File: config.mk
export PLATFORM = asap7
export DESIGN_NAME = simple_axi_arbiter
export DESIGN_NICKNAME = d
export VERILOG_FILES = /design/src/rtl/simple_axi_pkg.sv /design/src/rtl/simple_axi_rr_pick.sv /design/src/rtl/simple_axi_arbiter.sv
export SDC_FILE = /design/constraint.sdc
export NUM_CORES = 1
export LEC_CHECK = 0
export ABC_AREA = 1
export BUFFER_PORTS_ARGS = -buffer_cell BUFx4_ASAP7_75t_R
export CAP_MARGIN = 20
export CELL_PAD_IN_SITES_DETAIL_PLACEMENT = 0
export CELL_PAD_IN_SITES_GLOBAL_PLACEMENT = 2
export CORE_MARGIN = 1
export CORE_UTILIZATION = 32
export CORNER = BC
export CTS_CLUSTER_SIZE = 16
export DETAILED_ROUTE_END_ITERATION = 10
export HOLD_SLACK_MARGIN = 12.0
export PLACE_DENSITY = 0.95
export SYNTH_ARGS = -nofsm -noshare
export SYNTH_HDL_FRONTEND = slang
export SYNTH_SLANG_ARGS = --single-unit
File: constraint.sdc
# times in ps, capacitances in fF
create_clock -name i_clk -period 810 [get_ports i_clk]
set_clock_uncertainty 20 [all_clocks]
set_input_delay 162 -clock i_clk [delete_from_list [all_inputs] [get_ports i_clk]]
set_output_delay 162 -clock i_clk [all_outputs]
set_load 1 [all_outputs]
File: src/rtl/simple_axi_pkg.sv
// Shared constants and state type for the simple_axi arbiter slice.
// Holds op codes, AXI response codes and the arbiter FSM state enum.
package simple_axi_pkg;

   localparam logic [1:0] RW_NOP   = 2'b00;
   localparam logic [1:0] RW_WRITE = 2'b01;
   localparam logic [1:0] RW_READ  = 2'b10;
   localparam logic [1:0] RW_RSVD  = 2'b11;

   localparam logic [1:0] RESP_OKAY   = 2'b00;
   localparam logic [1:0] RESP_EXOKAY = 2'b01;
   localparam logic [1:0] RESP_SLVERR = 2'b10;
   localparam logic [1:0] RESP_DECERR = 2'b11;

   typedef enum logic [1:0] {
      IDLE,
      ISSUE,
      BUSY,
      RESP
   } arb_state_t;

endpackage

File: src/rtl/simple_axi_rr_pick.sv
// Combinational winner picker: round-robin from ptr+1, or fixed
// priority (lowest index) when SIMPLE_AXI_ARB_PRIORITY_EN is defined.
// Ports: req (request vector), ptr (last winner) -> idx, valid.
module simple_axi_rr_pick #(
   parameter int NUM_REQ = 4,
   parameter int IDX_W   = 2
) (
   input  logic [NUM_REQ-1:0] req,
   input  logic [IDX_W-1:0]   ptr,
   output logic [IDX_W-1:0]   idx,
   output logic               valid
);

`ifdef SIMPLE_AXI_ARB_PRIORITY_EN
   logic unused_ptr;
   assign unused_ptr = ^ptr;

   // Scan high to low so the lowest set index is written last.
   always_comb begin
      idx   = '0;
      valid = 1'b0;
      for (int i = NUM_REQ - 1; i >= 0; i--) begin
         if (req[i]) begin
            idx   = IDX_W'(i);
            valid = 1'b1;
         end
      end
   end
`else
   logic [IDX_W-1:0] k;

   // Scan farthest to nearest so ptr+1 is written last.
   always_comb begin
      idx   = '0;
      valid = 1'b0;
      k     = '0;
      for (int i = NUM_REQ; i >= 1; i--) begin
         k = IDX_W'((int'(ptr) + i) % NUM_REQ);
         if (req[k]) begin
            idx   = k;
            valid = 1'b1;
         end
      end
   end
`endif

endmodule

File: src/rtl/simple_axi_arbiter.sv
// Shares one simple_axi_master port among NUM_REQ requesters.
// Ports: i_req*/o_req_gnt/o_resp_* to requesters, m_* to the master.
// Build option: SIMPLE_AXI_ARB_PRIORITY_EN selects fixed priority.
module simple_axi_arbiter
   import simple_axi_pkg::*;
#(
   parameter int NUM_REQ    = 4,
   parameter int DATA_WIDTH = 32,
   parameter int ADDR_WIDTH = 32
) (
   input  logic                           i_clk,
   input  logic                           i_rst_n,
   input  logic [NUM_REQ-1:0]             i_req,
   input  logic [2*NUM_REQ-1:0]           i_req_rw,
   input  logic [ADDR_WIDTH*NUM_REQ-1:0]  i_req_addr,
   input  logic [DATA_WIDTH*NUM_REQ-1:0]  i_req_wdata,
   output logic [NUM_REQ-1:0]             o_req_gnt,
   output logic [NUM_REQ-1:0]             o_resp_valid,
   output logic [DATA_WIDTH-1:0]          o_resp_rdata,
   output logic                           o_resp_error,
   output logic                           o_resp_invalid,
   output logic                           o_busy,
   output logic [ADDR_WIDTH-1:0]          m_addr,
   output logic [DATA_WIDTH-1:0]          m_wdata,
   output logic [1:0]                     m_rw,
   output logic                           m_clear_done,
   input  logic                           m_wait,
   input  logic                           m_done,
   input  logic                           m_error,
   input  logic                           m_invalid,
   input  logic [DATA_WIDTH-1:0]          m_rdata
);

   localparam int IDX_W = (NUM_REQ > 1) ? $clog2(NUM_REQ) : 1;

   logic [1:0]            rw_a    [NUM_REQ];
   logic [ADDR_WIDTH-1:0] addr_a  [NUM_REQ];
   logic [DATA_WIDTH-1:0] wdata_a [NUM_REQ];

   for (genvar k = 0; k < NUM_REQ; k++) begin : g_unpack
      assign rw_a[k]    = i_req_rw[2*k +: 2];
      assign addr_a[k]  = i_req_addr[ADDR_WIDTH*k +: ADDR_WIDTH];
      assign wdata_a[k] = i_req_wdata[DATA_WIDTH*k +: DATA_WIDTH];
   end

   arb_state_t            state, state_n;
   logic [IDX_W-1:0]      g, ptr, win;
   logic                  win_v;
   logic [ADDR_WIDTH-1:0] addr_q;
   logic [DATA_WIDTH-1:0] wdata_q, rdata_q;
   logic                  err_q, inv_q, issued_q, rd_q;
   logic [1:0]            rw_g;
   logic                  op_ok, cmpl;
   logic [NUM_REQ-1:0]    onehot_g;

   simple_axi_rr_pick #(
      .NUM_REQ (NUM_REQ),
      .IDX_W   (IDX_W)
   ) u_pick (
      .req   (i_req),
      .ptr   (ptr),
      .idx   (win),
      .valid (win_v)
   );

   assign rw_g     = rw_a[g];
   assign op_ok    = (rw_g == RW_WRITE) || (rw_g == RW_READ);
   assign cmpl     = m_done && !m_wait;
   assign onehot_g = NUM_REQ'(1) << g;

   always_ff @(posedge i_clk or negedge i_rst_n) begin
      if (!i_rst_n) state <= IDLE;
      else          state <= state_n;
   end

   always_comb begin
      state_n = state;
      unique case (state)
         IDLE:  if (win_v) state_n = ISSUE;
         ISSUE: state_n = op_ok ? BUSY : RESP;
         BUSY:  if (cmpl) state_n = RESP;
         RESP:  state_n = IDLE;
         default: state_n = IDLE;
      endcase
   end

   // Address/data are latched at arbitration; requesters hold them
   // stable through the grant, so this equals slice g during ISSUE.
   always_ff @(posedge i_clk or negedge i_rst_n) begin
      if (!i_rst_n) begin
         g        <= '0;
         ptr      <= IDX_W'(NUM_REQ - 1);
         addr_q   <= '0;
         wdata_q  <= '0;
         rdata_q  <= '0;
         err_q    <= 1'b0;
         inv_q    <= 1'b0;
         issued_q <= 1'b0;
         rd_q     <= 1'b0;
      end else begin
         unique case (state)
            IDLE: begin
               if (win_v) begin
                  g       <= win;
                  addr_q  <= addr_a[win];
                  wdata_q <= wdata_a[win];
               end
            end
            ISSUE: begin
               issued_q <= op_ok;
               rd_q     <= (rw_g == RW_READ);
               if (!op_ok) begin
                  rdata_q <= '0;
                  err_q   <= 1'b1;
                  inv_q   <= 1'b0;
               end
            end
            // Master error flags are only valid on the done cycle.
            BUSY: begin
               if (cmpl) begin
                  rdata_q <= rd_q ? m_rdata : '0;
                  err_q   <= m_error;
                  inv_q   <= m_invalid;
               end
            end
            RESP: ptr <= g;
            default: ;
         endcase
      end
   end

   assign o_req_gnt      = (state == ISSUE) ? onehot_g : '0;
   assign o_resp_valid   = (state == RESP) ? onehot_g : '0;
   assign o_resp_rdata   = rdata_q;
   assign o_resp_error   = err_q;
   assign o_resp_invalid = inv_q;
   assign o_busy         = (state != IDLE);
   assign m_addr         = addr_q;
   assign m_wdata        = wdata_q;
   assign m_rw           = (state == ISSUE && op_ok) ? rw_g : RW_NOP;
   assign m_clear_done   = (state == RESP) && issued_q;

endmodule

Yosys cells after proc, flatten, opt, wreduce, memory -nomap -nowiden
Cells that the tools add are included.
W data, S select, Z words.
{ "word_totals": {"reg_bits": 106, "output_inout_bits": 110} }
{ "classes": {"magnitude_cmp": 6, "reduce_logical": 11, "addsub": 4, "shifts": 1, "n_bitwise": 2, "eq_ne": 8, "mux": 42} }
{ "ops": {"columns": ["op", "count"], "rows": [
  ["$mux W32", 7],
  ["$bmux W32 S2", 2],
  ["$pmux W32 S2", 1],
  ["$mux W2", 9],
  ["$mux W1", 13],
  ["$lt A2 B3 Y1 const B", 4],
  ["$bmux W1 S2", 4],
  ["$mux W4", 2],
  ["$pmux W2 S4", 1],
  ["$eq A2 B2 Y1 const B", 3],
  ["$ge A3 B3 Y1 const B", 2],
  ["$not A2 Y3", 2],
  ["$add A2 B1 Y2 const B", 2],
  ["$add A2 B2 Y2 const B", 2],
  ["$bmux W2 S2", 1],
  ["$eq A2 B1 Y1 const B", 2],
  ["$ne A2 B2 Y1 const B", 2],
  ["$pmux W1 S2", 2],
  ["$reduce_and A2 Y1", 2],
  ["$reduce_bool A2 Y1", 2],
  ["$shl A1 B2 Y4 const A", 1],
  ["$logic_and A1 B1 Y1", 3],
  ["$reduce_and A3 Y1", 1],
  ["$logic_not A2 Y1", 1],
  ["other kinds (3)", 3]
]} }

Logic depth before layout (Yosys ltp)
Gate-level depths: netlist of the first run.
{ "depth": {"word_depth": 11, "depth_mapped": 14} }

Modules after synthesis
A second synthesis of the first run with hierarchy kept.
{ "hier_totals": {"hier_cells": 977, "area_unflattened_um2": 120.168} }
{ "modules_own_cells": {"columns": ["mod", "instances", "cells_each", "area_each_um2"], "rows": [
  ["simple_axi_arbiter", 1, 924, 115.415],
  ["simple_axi_rr_pick", 1, 53, 4.753]
]} }

Worst setup path after synthesis of the first run
OpenSTA, ideal clock, no wires.
{ "synth_path": {"kind": "input -> output", "startpoint": "input port i_req_rw[1]", "endpoint": "output port m_rw[0]", "slack_ps": 390.2, "arrival_time_ps": 237.8, "path_stages": 5, "required_time_ps": 628.0, "path_cell_list": "AND2x2 AO21x1 AO21x1 OR2x2 NOR2x1"} }
{ "synth_via": {"elab_chain_cells": 7, "word_cells_on_any_way": 8, "cone_classes": "eq/ne (2); mux (4); reduce/logical (2)"} }
{ "synth_lines": {"columns": ["item", "line", "rtl"], "rows": [
  ["start: declaration", "simple_axi_arbiter.sv:14", "input logic [2*NUM_REQ-1:0] i_req_rw,"],
  ["$bmux W2 S2 *", "simple_axi_arbiter.sv:66", "assign rw_g = rw_a[g];"],
  ["$mux W2 (implied by the code) * (2 in a row)", "simple_axi_arbiter.sv:66", null],
  ["$eq A2 B1 Y1 / $eq A2 B2 Y1 (equally long branches)", "simple_axi_arbiter.sv:67", "assign op_ok = (rw_g == RW_WRITE) || (rw_g == RW_READ);"],
  ["$logic_or A1 B1 Y1 *", "simple_axi_arbiter.sv:67", null],
  ["$logic_and A1 B1 Y1 *", "simple_axi_arbiter.sv:140", "assign m_rw = (state == ISSUE && op_ok) ? rw_g : RW_NOP;"],
  ["$mux W2 *", "simple_axi_arbiter.sv:140", null],
  ["end: declaration", "simple_axi_arbiter.sv:25", "output logic [1:0] m_rw,"]
]} }
Every way passes the cells marked *; elsewhere a longest branch is shown, timed or not. The select of a mux whose other input is x is not followed.

Worst setup path after layout of the first run
{ "layout_path": {"startpoint": "input port i_req[1]", "endpoint": "register addr_q[1], in the netlist m_addr[1]"} }
{ "layout_via": {"elab_chain_cells": 10, "word_cells_on_any_way": 21, "cone_classes": "mux (19); bitwise (1); reduce/logical (1)"} }
{ "layout_lines": {"columns": ["item", "line", "rtl"], "rows": [
  ["start: declaration", "simple_axi_arbiter.sv:13", "input logic [NUM_REQ-1:0] i_req,"],
  ["$bmux W1 S2", "simple_axi_rr_pick.sv:39", "if (req[k]) begin"],
  ["$mux W1 (implied by the code)", "simple_axi_rr_pick.sv:39", null],
  ["$mux W2 (4 in a row)", "simple_axi_rr_pick.sv:39", null],
  ["$not A2 Y3 (implied by the code)", "simple_axi_arbiter.sv:105", "addr_q <= addr_a[win];"],
  ["$bmux W32 S2", "simple_axi_arbiter.sv:105", null],
  ["$mux W32 (implied by the code) (2 in a row)", "simple_axi_arbiter.sv:105", null],
  ["end signal: assignment", "simple_axi_arbiter.sv:105", null],
  ["end: declaration", "simple_axi_arbiter.sv:49", "logic [ADDR_WIDTH-1:0] addr_q;"]
]} }
Parallel ways exist; a longest one is shown, timed or not. The select of a mux whose other input is x is not followed.
A chain may end at the register's enable or synchronous reset.

==> results of run 1 <==
==> tightest hold or removal path: stages (launching register included) <==
cell and delay [ps]:
DFFASRHQNx1 41, INVx1 8, NOR2x1 8, AOI21x1 6
==> final timing paths <==
kind | to | startpoint | slack (ps) | cells after the start
worst min register to register | m_addr[27]$_DFFE_PN0P_ | m_addr[27]$_DFFE_PN0P_ | 28 | 3
worst max-delay path | m_addr[1]$_DFFE_PN0P_ | i_req[1] | 290 | 12
worst min-delay path | m_addr[27]$_DFFE_PN0P_ | m_addr[27]$_DFFE_PN0P_ | 28 | 3
max in group asynchronous | o_resp_rdata[7]$_DFFE_PN0P_ | i_rst_n | 554 | 2
min in group asynchronous | m_wdata[25]$_DFFE_PN0P_ | i_rst_n | 91 | 1
worst max register to register | m_addr[1]$_DFFE_PN0P_ | ptr[0]$_DFFE_PN1P_ | 295 | 12
==> registers in the layout (all words and copies together) (netlist names) <==
name	cells
m_addr	32
ptr	2
o_resp_invalid	1
m_wdata	32
o_resp_rdata	32
g	2
state	2
issued_q	1
o_resp_error	1
rd_q	1
==> per-layer routing <==
metal / vias to the layer above / track usage (%) / part of all wire (%)
M7: - / 0 / 0
M2: 5735 / 21.0 / 35
M4: 248 / 5.66 / 13
M6: 0 / 0 / 0
M5: 2 / 5.81 / 9.2
M3: 752 / 17.7 / 42
M1: 4261 / - / -
==> layout by cell type (no fill, tap or decap) <==
cell	instances
INVx1	182
NAND2x1	120
CKINVDCx6p67	1
INVx3	1
XNOR2x1	1
BUFx16f	1
AOI221x1	1
BUFx6f	1
NAND2x2	8
AOI21x1	158
XOR2x2	1
DFFASRHQNx1	106
BUFx4	424
NAND3x1	39
AOI211x1	1
OAI21x1	63
BUFx8	1
BUFx3	8
TIEHIx1	106
CKINVDCx5p33	1
AND3x1	55
AND2x2	15
INVx2	3
AO21x1	150
AOI22x1	1
AO22x1	2
NOR2x1	86
OA21x2	1
NAND3x2	1
NOR2x2	1
INVx5	4
OR2x2	1
==> cell type report <==
cell class / count / share of cell area, %
Multi-Input combinational cell: 705 / 41.2
Timing Repair Buffer: 425 / 24.8
Tie cell: 106 / 2.65
Tap cell: 146 / 2.43
Clock inverter: 6 / 0.616
Clock buffer: 10 / 0.624
Sequential cell: 106 / 22.9
Inverter: 186 / 4.69
==> kinds of logic (layout without fill, tap and decap cells) <==
logic type,count (synthesis),count (layout)
compound gates,377,377
xor+xnor,2,2
buf+inv,266,627
flops,106,106
other cells,1,106
simple gates,326,326
==> power by group through the flow <==
stage               sequential (W)  combinational (W)  clock, W
finish                    0.000372            0.00150  0.000120
global route              0.000378            0.00157  0.000129
CTS                       0.000372            0.00150  0.000123
detailed placement        0.000378            0.00150         0
global placement          0.000377            0.00150         0
floorplan                 0.000365            0.00118         0
==> through the flow <==
step | hold WS [ps] | power (W) | instance area, µm²
finish | 28.2 | 0.00199 | 175
global route | 29.8 | 0.00208 | 175
CTS | 28.5 | 0.00200 | 175
detailed placement | 27.6 | 0.00188 | 173
global placement | 27.4 | 0.00187 | 173
floorplan | 26.2 | 0.00154 | 131
==> impl_metrics.yaml, run 1 <==
outcome:
  status: "complete, no violations"
cts:
  clkLatencyLatePin_ps: 54
  cts_tree: "done"
  hold_buffers: 0
  cts_made_buffers: 9
  post-cts-setup-buffers: 0
  htreeDepth: 3
  cts_sinks: 106
  path_clk_slew_ps: 26
  root_buffer: "BUFx4"
  post_cts_resize_count: 0
  clk_path_buf_depth: 2
pwr:
  seq_power_share_pct: 18.7
  p_leak_nw: 94.1
  power_frac_clock_pct: 6.0
  vdd_drop_max_v: 0.00384
  swShare_pct: 50.7
  p_switching_w: 0.00101
  power_density_nw_per_um2: 11400
  combPwrFrac_pct: 75.3
  internal-power_w: 0.000981
synthesis:
  synth_compound_area_share_pct: 31.5
  yosysMostFrequentCell: "INVx1"
  ys_ff_latch: 106
  synth_simple_gate_area_share_pct: 25.2
  synth_comb_area_leader: "compound AO/OA/AOI/OAI gates"
  synth_ff_type: "DFFASRHQNx1"
  syn_avg_cell_area_um2: 0.117
  synthAdderAreaFrac_pct: 0
  ys_async_sr_fraction_pct: 100
  yosysTopAreaCell: "DFFASRHQNx1"
  synthXorXnorAreaFrac_pct: 0.265
  synth_area_leaders: "DFFASRHQNx1, AOI21x1, AO21x1, NAND2x1, INVx1"
  synth_top_area_share_pct: 31.8
  synthCells: 1078
  yosys_warnings: 1
  synth_cell_types: 27
  seq_area_frac_synth_pct: 31.8
  syn_area_um2: 126
  synthTopCellsByCount: "INVx1, AOI21x1, AO21x1"
grt:
  grt-ovfl-total: 0
  track_usage_pct: 10.1
  grt_pass1_wl_um: 6010
  grt_max_degree: 69
  grt_pass1_vias: 10700
placed_design:
  dp_hpwl_um: 3020
  port_buffers: 415
  post-place-ws_ps: 241
  gp_congestion: 0.572
  numPlacedInstances: 1674
critical_path:
  cpLargestDelayFamily: "simple AND/OR/NAND/NOR gates"
  critPathRequiredTime_ps: 830
  critPathKind: "in -> reg"
  worst-path-buf-inv: 2
  slowest_delay_ps: 90
  path_cells: "BUFx4 -> NAND2x1 -> OAI21x1 -> NAND2x2 -> NAND2x1 -> OAI21x1 -> NAND2x2 -> NAND2x2 -> INVx2 -> AOI21x1 -> AOI21x1 -> NAND2x1"
  crit_path_top_delay_cell: "NAND2x2"
  critPathMaxFanout: 42
  arrival_ps: 541
  startpoint_type: "input port"
  cp-end-kind: "flip-flop"
timing:
  hold_viol: 0
  maxSlewViolCount: 0
  slew_headroom_pct: 16.6
  fin_crit_ps: 520
  rsz0062_at_grt: "no"
  finalWorstSetupSlack_ps: 290
  timing.final.crit_share_pct: 64.2
  clock.fmax_mhz: 1920
  worst_pin_slew_ps: 267
  finalSetupViolations: 0
  setup_tns_ps: 0
layout:
  n_antenna_cell: 0
  fin_cells: 1690
  seqCellArea_um2: 40.2
  area_growth_pct: 38.6
  multi_input_area_um2: 72.2
  utilization_pct: 44.9
  drive_gt1_share_pct: 30.6
  final_nets: 1845
  num-fill-cells: 2064
flow_run:
  maxCapViolations: 0
floorplan:
  start_util_pct: 32.4
  num_rows: 73
  die_y_um: 21.9
  die_w_um: 21.9
  core_um2: 391
  die-area_um2: 479
  io_pins: 416
drt:
  vias: 11000
  drt_drc_violations_left: 0
  drtPass1Iterations: 4
  m4_length_um: 537
  wl_per_cell_um: 2.36
  wirelength_um: 4000
  drt_iter0_drc: 158
  ant_nets: 0
  wirelength_m2_um: 1410
  routed-wl-m3_um: 1680
  routed_via_density: 6.51
hold_path:
  worstHoldPathType: "reg -> reg"
(Power assumes the default switching activity.)
==> run 2: changes to the inputs <==
--- a/config.mk
+++ b/config.mk
@@ -11,12 +11,12 @@
 export CELL_PAD_IN_SITES_DETAIL_PLACEMENT = 0
 export CELL_PAD_IN_SITES_GLOBAL_PLACEMENT = 2
 export CORE_MARGIN = 1
-export CORE_UTILIZATION = 32
+export CORE_UTILIZATION = 29
 export CORNER = BC
 export CTS_CLUSTER_SIZE = 16
 export DETAILED_ROUTE_END_ITERATION = 10
 export HOLD_SLACK_MARGIN = 12.0
-export PLACE_DENSITY = 0.95
+export PLACE_DENSITY = 0.88
 export SYNTH_ARGS = -nofsm -noshare
 export SYNTH_HDL_FRONTEND = slang
 export SYNTH_SLANG_ARGS = --single-unit
==> constraint.sdc (replaced) <==
# times in ps, capacitances in fF
create_clock -name i_clk -period 494 [get_ports i_clk]
set_clock_uncertainty 20 [all_clocks]
set_input_delay 98.8 -clock i_clk [delete_from_list [all_inputs] [get_ports i_clk]]
set_output_delay 98.8 -clock i_clk [all_outputs]
set_load 1 [all_outputs]
==> impl_metrics.yaml, run 2 (synthesized netlist as in run 1, its figures left out) <==
outcome:
  status: "complete, no violations"
critical_path:
  cp_common_cell: "AOI21x1"
  reg2reg_from: "ptr[0]$_DFFE_PN1P_"
  rr_worst_depth: 12
  worst-path-buf-inv: 4
  critPathRequiredTime_ps: 515
  cpLargestDelayFamily: "buffers and inverters"
  path_cells: "INVx2 -> NAND2x1 -> AOI21x1 -> NOR2x1 -> INVx1 -> AOI21x1 -> NAND2x2 -> BUFx3 -> BUFx16f -> AND3x1 -> OAI21x1 -> AOI21x1"
  crit_path_top_delay_cell: "DFFASRHQNx1"
  cp-end-kind: "flip-flop"
  slowest_delay_ps: 91
  startpoint_type: "flip-flop"
  r2r-end: "m_addr[14]$_DFFE_PN0P_"
  arrival_ps: 406
  critPathKind: "reg -> reg"
  r2r_slack_ps: 109
  critPathMaxFanout: 50
floorplan:
  num_rows: 77
  core_um2: 433
  die_y_um: 22.9
  die_w_um: 22.9
  die-area_um2: 523
  io_pins: 416
  start_util_pct: 29.2
timing:
  fin_crit_ps: 385
  worst_pin_slew_ps: 299
  timing.final.crit_share_pct: 78.0
  rsz0062_at_grt: "no"
  setup_tns_ps: 0
  finalSetupViolations: 0
  maxSlewViolCount: 0
  hold_viol: 0
  slew_headroom_pct: 6.57
  clock.fmax_mhz: 2600
  whs_ps: 25.2
hold_path:
  worstHoldPathType: "in -> async"
flow_run:
  maxCapViolations: 0
cts:
  htreeDepth: 3
  clk_path_buf_depth: 2
  path_clk_slew_ps: 26
  cts_sinks: 106
  post-cts-setup-buffers: 0
  cts_made_buffers: 9
  root_buffer: "BUFx4"
  clkLatencyLatePin_ps: 53
  hold_buffers: 0
  cts_tree: "done"
  post_cts_resize_count: 0
grt:
  grt_pass1_vias: 10800
  grt_max_degree: 88
  track_usage_pct: 9.44
  grt-ovfl-total: 0
  grt_pass1_wl_um: 6180
drt:
  wl_per_cell_um: 2.41
  vias: 11200
  ant_nets: 0
  wirelength_um: 4110
  routed_via_density: 6.54
  drt_iter0_drc: 129
  drtPass1Iterations: 4
  drt_drc_violations_left: 0
placed_design:
  numPlacedInstances: 1693
  dp_hpwl_um: 3120
  gp_congestion: 0.573
  port_buffers: 415
layout:
  seqCellArea_um2: 40.2
  final_nets: 1856
  multi_input_area_um2: 72.2
  num-fill-cells: 2303
  final_common_cell: "BUFx4"
  drive_gt1_share_pct: 31.1
  n_antenna_cell: 0
  layout_common_cells: "BUFx4, INVx1, AOI21x1"
  fin_cells: 1709
  area_growth_pct: 40.1
  utilization_pct: 40.9
pwr:
  p_leak_nw: 96.1
  vdd_drop_max_v: 0.00976
  power_density_nw_per_um2: 18500
  power.total_w: 0.00327
run 2: power by group:
group,internal [W],switching [W]
logic,0.00102,0.00145
registers,0.000519,0.0000887
clock network,0.0000646,0.000131
total,0.00160,0.00167
run 2: worst reg2reg max path, stage delays in order (launching register included):
cell	delay, ps
DFFASRHQNx1	91
INVx2	38
NAND2x1	15
AOI21x1	15
NOR2x1	14
INVx1	10
AOI21x1	16
NAND2x2	15
BUFx3	30
BUFx16f	33
AND3x1	56
OAI21x1	10
AOI21x1	11
run 2: layout make-up:
cell class,count,share of cell area [%]
Clock buffer,10,0.617
Timing Repair Buffer,436,25.4
Inverter,186,4.63
Tap cell,154,2.54
Clock inverter,6,0.724
Multi-Input combinational cell,705,40.8
Tie cell,106,2.62
Sequential cell,106,22.7
run 2: per-stage QoR:
| stage | instance area (µm²) | worst slack [ps] |
|---|---|---|
| final | 177 | 109 |
| after global routing | 177 | 90.7 |
| after CTS | 177 | 111 |
| after detailed placement | 175 | 115 |
| after global placement | 174 | 104 |
| after floorplan | 131 | 180 |
run 2: how the worst max path moves through the flow:
stage / depth (start not counted) / from / endpoint
2_1_floorplan: 11 / i_req[1] / m_addr[0]$_DFFE_PN0P_
3_3_place_gp: 12 / i_req[3] / m_wdata[21]$_DFFE_PN0P_
3_5_place_dp: 12 / ptr[0]$_DFFE_PN1P_ / m_wdata[2]$_DFFE_PN0P_
4_1_cts: 12 / ptr[0]$_DFFE_PN1P_ / m_wdata[2]$_DFFE_PN0P_
5_1_grt: 12 / ptr[0]$_DFFE_PN1P_ / m_addr[14]$_DFFE_PN0P_
6_report: 12 / ptr[0]$_DFFE_PN1P_ / m_addr[14]$_DFFE_PN0P_
run 2: layer usage:
layer  vias up  track usage [%]  wire length, µm
M6           0                0                0
M5           2             4.29              308
M7           -                0                0
M3         694             16.9             1790
M4         237             5.70              533
M1        4283                -                -
M2        5962             20.0             1480
